**config.mk**
```make
export PLATFORM = ihp-sg13g2
export DESIGN_NAME = mxint_vector_serializer
export DESIGN_NICKNAME = d
export VERILOG_FILES = /design/src/rtl/mxint_vector_serializer.sv
export SDC_FILE = /design/constraint.sdc
export NUM_CORES = 1
export LEC_CHECK = 0
export ABC_AREA = 1
export BUFFER_PORTS_ARGS = -buffer_cell sg13g2_buf_2
export CAP_MARGIN = 20
export CORE_MARGIN = 24
export CORE_UTILIZATION = 45
export DETAILED_ROUTE_END_ITERATION = 12
export PLACE_DENSITY_LB_ADDON = 0.05
export SYNTH_ARGS = -nofsm -noshare
export SYNTH_HDL_FRONTEND = slang
export SYNTH_SLANG_ARGS = --single-unit
```
**constraint.sdc**
```tcl
create_clock -name clk -period 1.25 [get_ports clk]
set_clock_uncertainty 0.2 [all_clocks]
set_input_delay 0.1875 -clock clk [delete_from_list [all_inputs] [get_ports clk]]
set_output_delay 0.1875 -clock clk [all_outputs]
set_load 0.02 [all_outputs]
```
**src/rtl/mxint_vector_serializer.sv**
```systemverilog
`default_nettype none
// ============================================================================
// Module      : mxint_vector_serializer
// Description : Captures a whole MXINT vector (DIM blocks, each holding
//               PARALLELISM mantissas and one shared exponent) on an input
//               handshake. It then streams the blocks out one at a time, in
//               ascending index order, using a valid/ready handshake.
//               A new vector can be accepted in the same cycle that the last
//               block leaves. This allows back-to-back vectors with no bubble.
// Ports       : clk, rst            - clock, synchronous active-high reset
//               mdata_in_0/edata_in_0, data_in_0_valid/ready
//                                   - whole-vector input side
//               mdata_out_0/edata_out_0, data_out_0_valid/ready/last
//                                   - per-block output side
// Revision    : 1.0 - initial release
// ============================================================================
module mxint_vector_serializer #(
   parameter int DATA_IN_0_PRECISION_0 = 4,
   parameter int DATA_IN_0_PRECISION_1 = 8,
   parameter int DATA_IN_0_DIM         = 8,
   parameter int DATA_IN_0_PARALLELISM = 1
) (
   input  logic                             clk,
   input  logic                             rst,
   input  logic [DATA_IN_0_PRECISION_0-1:0] mdata_in_0 [DATA_IN_0_DIM*DATA_IN_0_PARALLELISM-1:0],
   input  logic [DATA_IN_0_PRECISION_1-1:0] edata_in_0 [DATA_IN_0_DIM-1:0],
   input  logic                             data_in_0_valid,
   output logic                             data_in_0_ready,
   output logic [DATA_IN_0_PRECISION_0-1:0] mdata_out_0 [DATA_IN_0_PARALLELISM-1:0],
   output logic [DATA_IN_0_PRECISION_1-1:0] edata_out_0,
   output logic                             data_out_0_valid,
   input  logic                             data_out_0_ready,
   output logic                             data_out_0_last
);

   localparam int C_NUM_MANT = DATA_IN_0_DIM * DATA_IN_0_PARALLELISM;
   localparam int C_IDX_W    = (DATA_IN_0_DIM > 1) ? $clog2(DATA_IN_0_DIM) : 1;
   localparam logic [C_IDX_W-1:0] C_LAST_IDX = C_IDX_W'(DATA_IN_0_DIM - 1);

   typedef enum logic [0:0] {
      S_IDLE = 1'b0,
      S_SEND = 1'b1
   } state_t;

   state_t                             state_q, state_d;
   logic [C_IDX_W-1:0]                 index_q, index_d;
   logic [DATA_IN_0_PRECISION_0-1:0]   mant_q [C_NUM_MANT-1:0];
   logic [DATA_IN_0_PRECISION_0-1:0]   mant_d [C_NUM_MANT-1:0];
   logic [DATA_IN_0_PRECISION_1-1:0]   exp_q  [DATA_IN_0_DIM-1:0];
   logic [DATA_IN_0_PRECISION_1-1:0]   exp_d  [DATA_IN_0_DIM-1:0];

   logic w_sending;
   logic w_at_last;
   logic w_in_hs;
   logic w_out_hs;

   assign w_sending = (state_q == S_SEND);
   assign w_at_last = (index_q == C_LAST_IDX);
   assign w_out_hs  = w_sending && data_out_0_ready;

   // The buffer may be reloaded while the final block is being accepted.
   // That block has already been consumed downstream in the same cycle.
   assign data_in_0_ready  = !w_sending || (w_at_last && data_out_0_ready);
   assign w_in_hs          = data_in_0_valid && data_in_0_ready;

   assign data_out_0_valid = w_sending;
   assign data_out_0_last  = w_sending && w_at_last;

   // Next-state / next-buffer computation
   always_comb begin
      state_d = state_q;
      index_d = index_q;
      mant_d  = mant_q;
      exp_d   = exp_q;
      if (w_in_hs) begin
         // A capture takes precedence. It also covers the case where the last
         // block is leaving in the same cycle.
         state_d = S_SEND;
         index_d = '0;
         mant_d  = mdata_in_0;
         exp_d   = edata_in_0;
      end else if (w_out_hs) begin
         if (w_at_last) begin
            state_d = S_IDLE;
            index_d = '0;
         end else begin
            index_d = index_q + 1'b1;
         end
      end
   end

   always_ff @(posedge clk) begin
      if (rst) begin
         state_q <= S_IDLE;
         index_q <= '0;
         for (int i = 0; i < C_NUM_MANT; i++) begin
            mant_q[i] <= '0;
         end
         for (int i = 0; i < DATA_IN_0_DIM; i++) begin
            exp_q[i] <= '0;
         end
      end else begin
         state_q <= state_d;
         index_q <= index_d;
         mant_q  <= mant_d;
         exp_q   <= exp_d;
      end
   end

   // Block select. The loop uses only constant array indices, so no wide
   // computed index is needed. Non-power-of-two DIM values can never match
   // an out-of-range block.
   always_comb begin
      edata_out_0 = '0;
      for (int p = 0; p < DATA_IN_0_PARALLELISM; p++) begin
         mdata_out_0[p] = '0;
      end
      for (int b = 0; b < DATA_IN_0_DIM; b++) begin
         if (index_q == C_IDX_W'(b)) begin
            edata_out_0 = exp_q[b];
            for (int p = 0; p < DATA_IN_0_PARALLELISM; p++) begin
               mdata_out_0[p] = mant_q[b*DATA_IN_0_PARALLELISM + p];
            end
         end
      end
   end

endmodule
`default_nettype wire

```
# Yosys cells after proc, flatten, opt, wreduce, memory -nomap -nowiden
# Index checks and enable logic that the tools add are counted.
# word_totals
regBits	100
output_inout_bits	15
wordCells	57
# op_classes
add_sub_neg	1
n_eq_ne	7
mux	20
reduce_logical	11
# ops
op	count
2-to-1 mux 8 bit	8
2-to-1 mux 4 bit	8
== test 3 bit, second input constant	4
== test 3 x 2 -> 1 bit, second input constant	2
logical AND 1 bit	4
nonzero test 2 bit	2
adder 3 x 1 -> 3 bit, second input constant	1
== test 3 x 1 -> 1 bit, second input constant	1
zero test 3 bit	1
2-to-1 mux 1 bit	3
2-to-1 mux 3 bit	1
AND reduction 2 bit	1
OR reduction 2 bit	1
zero test 1 bit	1
logical OR 1 bit	1

# Longest topological paths before layout
# Gate-level depths: netlist (run 1).
# logic_depth
ltp_word	9
mapped_depth	12
ltp_nobuf	7

# Least setup slack after synthesis (run 1)
# Ideal clock, no wire load.
# synth_path
path_kind	reg-to-reg
from	register index_q[1]
to	register exp_q[34] (netlist bit)
setup_time_ps	119
arrival_time_ps	952
setup_slack_ps	-22
path_stages_with_launch	13
n_path_buf	5
period_less_slack_ps	1272
path_cell_list	dfrbpq_1 > buf_8 > nand2_2 > nor2b_2 > nand2_1 > nand2_1 > buf_8 > nand2_2 > buf_4 > buf_8 > buf_16 > nand2_2 > nor2b_2
# synth_between
elab_chain_len	4
# synth_rtl
element	line_no	text
start: declaration	46	logic [C_IDX_W-1:0] index_q, index_d;
start signal: assignment	104	index_q <= index_d;
== test 3 bit	58	assign w_at_last = (index_q == C_LAST_IDX);
logical AND 1 bit	63	assign data_in_0_ready = !w_sending || (w_at_last && data_out_0_ready);
logical OR 1 bit	63	
logical AND 1 bit	64	assign w_in_hs = data_in_0_valid && data_in_0_ready;
end signal: assignment	106	exp_q <= exp_d;
end: declaration	49	logic [DATA_IN_0_PRECISION_1-1:0] exp_q [DATA_IN_0_DIM-1:0];
# No other way between the ends.
# A chain may end at the register's enable or synchronous reset.

# Worst setup path after layout (run 1)
# layout_path
from	register index_q[1]
to	output port edata_out_0[7]
# layout_between
elab_chain_len	9
word_cells_on_any_way	16
cone_classes	7 x eq/ne; 8 x mux; 1 x reduce/logical
# layout_rtl
element	line_no	text
zero test 3 bit	119	if (index_q == C_IDX_W'(b)) begin
2-to-1 mux 8 bit (7 in series)	119	
2-to-1 mux 8 bit *	119	
end: declaration	30	output logic [DATA_IN_0_PRECISION_1-1:0] edata_out_0,
# Mark *: on every way between the ends. The rest lies on a longest branch, timed or not.

==> results of run 1 <==
area by class of cell:
type / instances / share of cell area
clock inverter: 12 / 0.003856
multi-input combinational: 542 / 0.2891
timing repair buffer: 353 / 0.2761
tie: 100 / 0.04284
sequential: 100 / 0.2895
inverter: 167 / 0.05431
clock buffer: 17 / 0.04424
power by group:
part,switching (uW),internal [uW],total [uW]
combinational,629,882,1510
sequential,57.7,4630,4680
clock,968,1950,2910
cells by family (layout without fill, tap and decap cells):
group / Yosys count / in the layout / share of synthesized area
buffers and inverters: 217 / 549 / 0.1378
flip-flops: 100 / 100 / 0.4428
other: 1 / 100 / 0.0006560
AND/OR/NAND/NOR: 507 / 507 / 0.3888
AO/OA/AOI/OAI: 33 / 33 / 0.02738
XOR/XNOR: 2 / 2 / 0.002624
repair_timing:
item / 4_1_cts / 5_1_grt
pin swaps: 4 / 6
endpoints found under the setup margin: 113 / 114
hold buffers: 96 / 0
resized for setup: 124 / 16
cloned: 0 / 0
hold endpoints to repair: 97 / 0
setup buffers: 15 / 3
state kept, by name (all words and copies together) (netlist names):
register          cells
index_q               3
exp_q                64
mant_q               32
data_out_0_valid      1
routing by layer:
metal	GRT usage	vias up
Metal5	0	-
Metal1	-	3401
Metal2	0.2075	2517
Metal4	0.001259	2
Metal3	0.1452	83
worst max-delay path, stage by stage, from the launching register on:
cell and delay (ns):
dfrbpq_2 0.22, nor2_1 0.13, buf_1 0.11, nand2_1 0.08
buf_4 0.10, o21ai_1 0.08, nor2_1 0.06, nand3_1 0.05
buf_2 0.12
final timing paths:
path	startpoint	endpoint	slack (ns)	cells after the start
worst max-delay path	index_q[1]	edata_out_0[7]	-0.39	8
worst min-delay path	mdata_in_0[20]	mant_q[20]	0.005	5
worst max register to register	index_q[1]	exp_q[31]	-0.35	11
worst min register to register	mant_q[31]	mant_q[31]	0.15	2
per-stage QoR:
step	setup WS, ns	hold WS, ns
floorplan	-0.0009503	0.04022
global placement	-0.1419	0.1201
detailed placement	-0.1506	0.1223
CTS	-0.3935	0.008086
global route	-0.4836	0.02249
finish	-0.3947	0.004541
cell usage in the layout, fill, tap and decap left out, types with 28 or more instances in the layout:
master and instances:
nand3_1 100, nor2b_1 71, o21ai_1 28, buf_2 140, nand2_2 74, nand2_1 134, dlygate4sd3_1 96, buf_16 29
tiehi 100, buf_1 67, nand2b_1 33, inv_1 175, dfrbpq_1 97, nor2_1 44
==> results.md, run 1 <==
- Outcome: complete, but fails checks
- Failing checks: fanout limit, setup timing
- Final setup viols: 114
- Die area: 41940 sq um
- Total Power: 9109 uW
- Drt initial violations: 214
- Setup total negative slack: -35.24 ns
- Die H: 204.8 um
- Cells after Synth: 860
- HPWL Detailed: 20.06 mm
- Final Hold Viols: 0
- Sequential area share after synthesis: 0.4428
- Initial antenna violation count: 0
- Std-Cell Rows: 40
- Initial Utilization: 0.4676
- CTS tree: built
- Share of layout cells above drive strength 1: 0.2525
- Normalized max-slew margin: 0.9280
- Placed Area: 13440 sq um
- RSZ-0062 raised after global routing: yes
- Area Overhead vs Synth: 53.10%
- Htree depth: 4
- Routed wire per std cell: 20.56 um
- WL final: 26.54 mm
- Synth area leaders: dfrbpq_1, nand2_1, inv_1
- GPL Wtd Cong: 0.5389
- Multi-input logic area: 4897 sq um
- Fill cells: 1134
- Worst Hold Class: in -> reg
- Die W: 204.8 um
- Peak VDD IR: 8.916 mV
- Period minus WS final: 1.645 ns
- Ant. Diodes: 0
- Cell taking the most area after synthesis: dfrbpq_1
- Post-placement cell count: 1149
- Most common cell in the synthesized netlist: nand2_1
- Max Cap Viol: 0
- Synth Flop Type: dfrbpq_1
- Crit path arrival time: 1.26 ns
- Num CTS Buffers: 17
- Number of max-fanout violations in the final report: 1
- Metal2 Wirelength: 13.99 mm
- Design area: 16940 sq um
- Critical Path RT: 0.86 ns
- Final period util: 1.316
- Post-synthesis register bit count: 100
- Clock Tree Root: buf_8
- Warnings, synthesis: 1
- Distinct cell type count after synthesis: 22
- Overall Global Routing Usage: 0.08685
- Clock transition at the registers of the reported paths: 0.03 ns
- CTS max path bufs: 2
- PortBufs: 114
- First-pass GRT wire length: 41.43 mm
- Pre-antenna DRT Iters: 7
- Via count: 6003
- Core area: 23660 sq um
- Yosys top cell area share: 0.4428
- Total global routing overflow: 0
- Flip-flop and latch area: 4904 sq um
- Power density over the cells: 537.8 nW/um^2
- Synth cell count leaders: nand2_1, inv_1, dfrbpq_1, nand3_1, nor2b_1
- Finished Core Util: 0.7160
- CP Launch Type: flip-flop
- I/O pins: 115
- Via density: 4.650
- Tap cells: 0
- Achievable frequency: 608.0 MHz
- # nets final: 1381
- Metal3 Wirelength: 11.98 mm
- Setup crit end kind: output pin
- DRC: 0
- Setup ws final: -0.3947 ns
- Post-Layout Cell Count: 1291
- Clk sinks: 100
- Largest net degree at the start of global routing: 17
- Leak: 0.5669 uW
- Worst skew pair latency: 0.30 ns
- Wire length on Metal4: 567 um
- Worst slew pin tran: 0.1806 ns
- Mapped cell area: 11060 sq um
- Critical path class: reg -> out
- Vias in the first global route: 6416
- Post-route antenna net violation count: 0
- Mapped Avg Cell Area: 12.87 sq um
- Pins Over Slew Limit: 0
- Crit-path max FO: 7
Note: power is estimated with default switching activity, not from simulation.
==> inputs of run 2 (changes only) <==
CORE_UTILIZATION = 52   (was 45)
SETUP_SLACK_MARGIN = 0.15   (was unset)
==> run 2 against run 1 <==
The run still ends with fanout limit, setup timing unresolved; flip-flop and latch count unchanged; non-clock buffer count up 10; critical path type unchanged; clock-buffer cell count unchanged; routed wire length up 11%; largest cell class is now multi-input gates; largest power group unchanged; clock power up 1%.
==> results.md, run 2 (synthesis results as in run 1) <==
- Pre-antenna DRT Iters: 4
- Max reg flops: 64
- Die H: 193.9 um
- PortBufs: 114
- Normalized max-slew margin: 0.8941
- Power density over the cells: 530.0 nW/um^2
- Vias in the first global route: 6447
- Comb pwr share: 0.175
- Critical path class: reg -> out
- R2R Setup Slk: -0.39 ns
- Std-Cell Rows: 37
- Placed Area: 13590 sq um
- RSZ-0062 raised after global routing: yes
- Via count: 6450
- HPWL Detailed: 19.63 mm
- Sw Share: 0.1880
- Routed wire per std cell: 22.73 um
- Clock transition at the registers of the reported paths: 0.03 ns
- Total Power: 9255 uW
- Worst slew pin tran: 0.2656 ns
- Most common cell after layout, fill and taps aside: inv_1
- Final Hold Viols: 0
- RR Endpoint: exp_q[59]
- Design area: 17460 sq um
- Hold EP: exp_q[51]
- Leak: 0.3692 uW
- Period minus WS final: 1.664 ns
- Switch Pwr: 1740 uW
- CP Launch Type: flip-flop
- CTS max path bufs: 2
- Area Overhead vs Synth: 57.84%
- Clk sinks: 100
- DRC: 0
- Achievable frequency: 600.8 MHz
- Worst hold stages: 5
- Failing checks: fanout limit, setup timing
- Path depth of the worst reg2reg path: 13
- Setup ws final: -0.4145 ns
- Setup crit end kind: output pin
- Final period util: 1.332
- Flop pwr share: 0.506
- Min-delay src: edata_in_0[51]
- Clock Tree Root: buf_8
- Reg with most FFs: exp_q
- Total global routing overflow: 0
- Critical Path RT: 0.86 ns
- R2R Path Start: index_q[0]
- Crit path arrival time: 1.28 ns
- Initial antenna violation count: 0
- Outcome: complete, but fails checks
- WL final: 29.58 mm
- I/O pins: 115
- Ant. Diodes: 0
- Tap cells: 0
- Clock power share: 0.319
- Max Cap Viol: 0
- Die W: 193.9 um
- Core area: 20340 sq um
- Pint: 7515 uW
- GPL Wtd Cong: 0.5104
- Commonest non-fill, non-tap cells in the layout: inv_1, buf_2, nand2_1, nand3_1, tiehi
- Overall Global Routing Usage: 0.1022
- Crit-path max FO: 5
- Htree depth: 4
- Num CTS Buffers: 17
- Share of layout cells above drive strength 1: 0.2898
- Post-route antenna net violation count: 0
- # nets final: 1391
- CTS tree: built
- Worst skew pair latency: 0.30 ns
- Top flop regs: exp_q (64), mant_q (32), index_q (3)
- Drt initial violations: 450
- Worst Hold Class: in -> reg
- First-pass GRT wire length: 43.42 mm
- Initial Utilization: 0.5439
- Final hold slack: 0.007944 ns
- Peak VDD IR: 17.61 mV
- Largest net degree at the start of global routing: 17
- Number of max-fanout violations in the final report: 1
- Final setup viols: 114
- Die area: 37580 sq um
- Via density: 4.958
- Pins Over Slew Limit: 0
run 2: cell types whose count changed in the layout (fill, tap and decap cells not counted), sizes merged:
cell,delta
buf,+10
run 2: power groups by stage:
stage                     clock (uW)  sequential [uW]  combinational, uW
after floorplan                    0             4700                756
after global placement             0             4710               1080
after detailed placement           0             4720               1100
after CTS                       2970             4680               1520
after global routing            3100             4700               1750
final                           2950             4690               1620
run 2: area by class of cell:
class,count,area [sq um]
sequential,100,4906
inverter,167,919.9
multi-input combinational,542,5075
tie,100,725.8
timing repair buffer,363,5022
clock inverter,12,65.32
fill,704,2878
clock buffer,17,749.3
run 2: per-stage QoR:
stage | setup WS [ns] | utilization | TNS [ns] | cells
after detailed placement | -0.1964 | 0.6683 | -4.686 | 1145
after CTS | -0.3831 | 0.8426 | -30.90 | 1291
final | -0.4145 | 0.8585 | -38.17 | 1301
after global placement | -0.1790 | 0.6676 | -2.967 | 1143
after global routing | -0.5004 | 0.8585 | -46.68 | 1301
after floorplan | -0.0009503 | - | -0.01852 | 959
run 2: per-layer routing:
metal	GRT usage	wire length [um]	vias up
Metal2	0.2582	15730	2813
Metal5	0	18	-
Metal4	0.003719	1468	2
Metal3	0.1584	12360	218
Metal1	-	-	3417
run 2: critical path, cell delays in order (launching register included):
cell	delay [ns]
dfrbpq_2	0.22
buf_2	0.10
nor2_2	0.08
buf_2	0.10
nand2_2	0.08
buf_2	0.11
nor2_1	0.10
nor3_2	0.06
nand2_1	0.04
buf_2	0.10
run 2: how the worst max path moves through the flow:
stage | startpoint | endpoint | cells past startpoint | slack, ns
3_3_place_gp | index_q[0] | edata_out_0[5] | 8 | -0.18
2_1_floorplan | index_q[0] | exp_q[34] | 12 | -0.001
5_1_grt | index_q[0] | edata_out_0[2] | 9 | -0.50
4_1_cts | index_q[0] | edata_out_0[5] | 8 | -0.38
6_report | index_q[0] | mdata_out_0[3] | 9 | -0.41
3_5_place_dp | index_q[0] | edata_out_0[5] | 8 | -0.20
run 2: what timing repair did:
item	CTS	global route
endpoints found under the setup margin	115	115
hold endpoints to repair	98	0
pin swaps	18	19
hold buffers	96	0
resized for setup	137	46
setup buffers	21	10
==> inputs of run 3 (changes only) <==
HOLD_SLACK_MARGIN = 0.02   (was unset)
==> run 3 against run 2 <==
The run still ends with fanout limit, setup timing unresolved; die area unchanged; total power about the same; sequential power about the same; design area increased by 0.19%; worst hold slack improved by 0.023 ns; critical path type unchanged; highest routed layer is now Metal4.
==> results.md, run 3 (synthesis results as in run 1) <==
- Outcome: complete, but fails checks
- Failing checks: fanout limit, setup timing
- Setup crit end: edata_out_0[2]
- Final hold slack: 0.03103 ns
- PortBufs: 114
- Final period util: 1.337
- Via density: 4.969
- Via count: 6474
- Die W: 193.9 um
- Worst slew pin tran: 0.2487 ns
- Die H: 193.9 um
- Wire length on Metal4: 1.417 mm
- Finished Core Util: 0.8601
- Design area: 17500 sq um
- Post-route antenna net violation count: 0
- Worst Setup SP: index_q[0]
- GPL Wtd Cong: 0.5104
- Drt initial violations: 435
- Share of layout cells above drive strength 1: 0.2893
- Crit path arrival time: 1.28 ns
- Leak: 0.3692 uW
- Tap cells: 0
- Initial Utilization: 0.5439
- Max reg flops: 64
- CP Launch Type: flip-flop
- Vias in the first global route: 6465
- Achievable frequency: 598.2 MHz
- Htree depth: 4
- First-pass GRT wire length: 43.60 mm
- Num CTS Buffers: 17
- R2R Setup Slk: -0.39 ns
- Cells along the critical path: buf_2 > nor2_2 > buf_2 > nand2_2 > buf_8 > o21ai_1 > nor3_2 > nand2_2 > buf_8
- Setup ws final: -0.4216 ns
- Peak VDD IR: 17.73 mV
- CTS tree: built
- Commonest non-fill, non-tap cells in the layout: inv_1, buf_2, nand2_1, nand3_1, tiehi
- HPWL Detailed: 19.63 mm
- DRC: 0
- Most common cell after layout, fill and taps aside: inv_1
- RSZ-0062 raised after global routing: yes
- Normalized max-slew margin: 0.9008
- Worst path buffer plus inverter count: 4
- Top Layer Used: Metal4
- Critical Path RT: 0.86 ns
- CP top delay family: buffers and inverters
- Final Hold Viols: 0
- Metal3 Wirelength: 12.36 mm
- Pins Over Slew Limit: 0
- CTS max path bufs: 2
- Worst Hold Class: in -> reg
- Largest net degree at the start of global routing: 17
- Period minus WS final: 1.672 ns
- Clock transition at the registers of the reported paths: 0.03 ns
- Number of max-fanout violations in the final report: 1
- Clock Tree Root: buf_8
- I/O pins: 115
- Reg with most FFs: exp_q
- # nets final: 1393
- Initial antenna violation count: 0
- CP peak stage delay: 0.22 ns
- R2R Path Start: index_q[0]
- Std-Cell Rows: 37
- Placed Area: 13590 sq um
- Path depth of the worst reg2reg path: 13
- Slowest CP cell: dfrbpq_2
- Core area: 20340 sq um
- Worst skew pair latency: 0.30 ns
- Pre-antenna DRT Iters: 4
- Area Overhead vs Synth: 58.13%
- Crit-path max FO: 5
- WL final: 29.70 mm
- Final setup viols: 114
- Max Cap Viol: 0
- Clk sinks: 100
- Routed wire per std cell: 22.80 um
- Setup total negative slack: -38.73 ns
- RR Endpoint: exp_q[59]
- Total global routing overflow: 0
- WP depth: 9
- Die area: 37580 sq um
- Metal2 Wirelength: 15.93 mm
- Top flop regs: exp_q (64), mant_q (32), index_q (3)
- Power density over the cells: 529.5 nW/um^2
- Overall Global Routing Usage: 0.1027
- Critical path class: reg -> out
- Setup WS pre-CTS: -0.1964 ns
- Ant. Diodes: 0
- Setup crit end kind: output pin
==> run 3: cell types whose count changed in the layout (fill, tap and decap cells not counted) <==
cell           previous run  this run
dlygate4sd3_1            96        98
==> run 3: per-stage QoR <==
step | power (uW) | cells
after floorplan | 5455 | 959
after global placement | 5795 | 1143
final | 9264 | 1303
after CTS | 9176 | 1293
after global routing | 9544 | 1303
after detailed placement | 5815 | 1145
==> run 3: how the worst min path moves through the flow <==
stage	endpoint	cells past startpoint	slack, ns	start
after floorplan	data_out_0_valid	1	0.04	rst
after global routing	index_q[0]	4	0.03	data_out_0_ready
final	index_q[0]	4	0.03	data_out_0_ready
after CTS	index_q[0]	4	-0.008	data_out_0_ready
after global placement	data_out_0_valid	2	0.11	rst
after detailed placement	data_out_0_valid	2	0.11	rst
==> run 3: repair_timing <==
action / CTS / global route
resized for setup: 137 / 46
pin swaps: 18 / 19
setup buffers: 21 / 10
endpoints found under the hold margin: 99 / 0
hold buffers: 98 / 0
endpoints found under the setup margin: 115 / 115
==> run 3: area by class of cell <==
cell class                      instances  area (sq um)
Clock buffer                           17         749.3
Clock inverter                         12         65.32
Fill cell                             697          2845
Inverter                              167         919.9
Multi-Input combinational cell        542          5075
Sequential cell                       100          4906
Tie cell                              100         725.8
Timing Repair Buffer                  365          5055
==> run 3: metal layers <==
| metal | GRT usage | vias to the layer above |
|---|---|---|
| Metal5 | 0 | - |
| Metal4 | 0.003719 | 0 |
| Metal3 | 0.1579 | 229 |
| Metal2 | 0.2609 | 2819 |
| Metal1 | - | 3426 |
==> run 3: tightest hold or removal path, cell delays in order <==
cell,delay (ns)
buf_2,0.07
nand2_1,0.08
xnor2_1,0.11
nor2_1,0.04
==> run 3: where the power goes <==
group / internal [uW] / switching (uW) / total (uW)
sequential: 4630 / 60.2 / 4690
combinational: 947 / 673 / 1620
clock: 1940 / 1010 / 2960
total: 7520 / 1750 / 9260
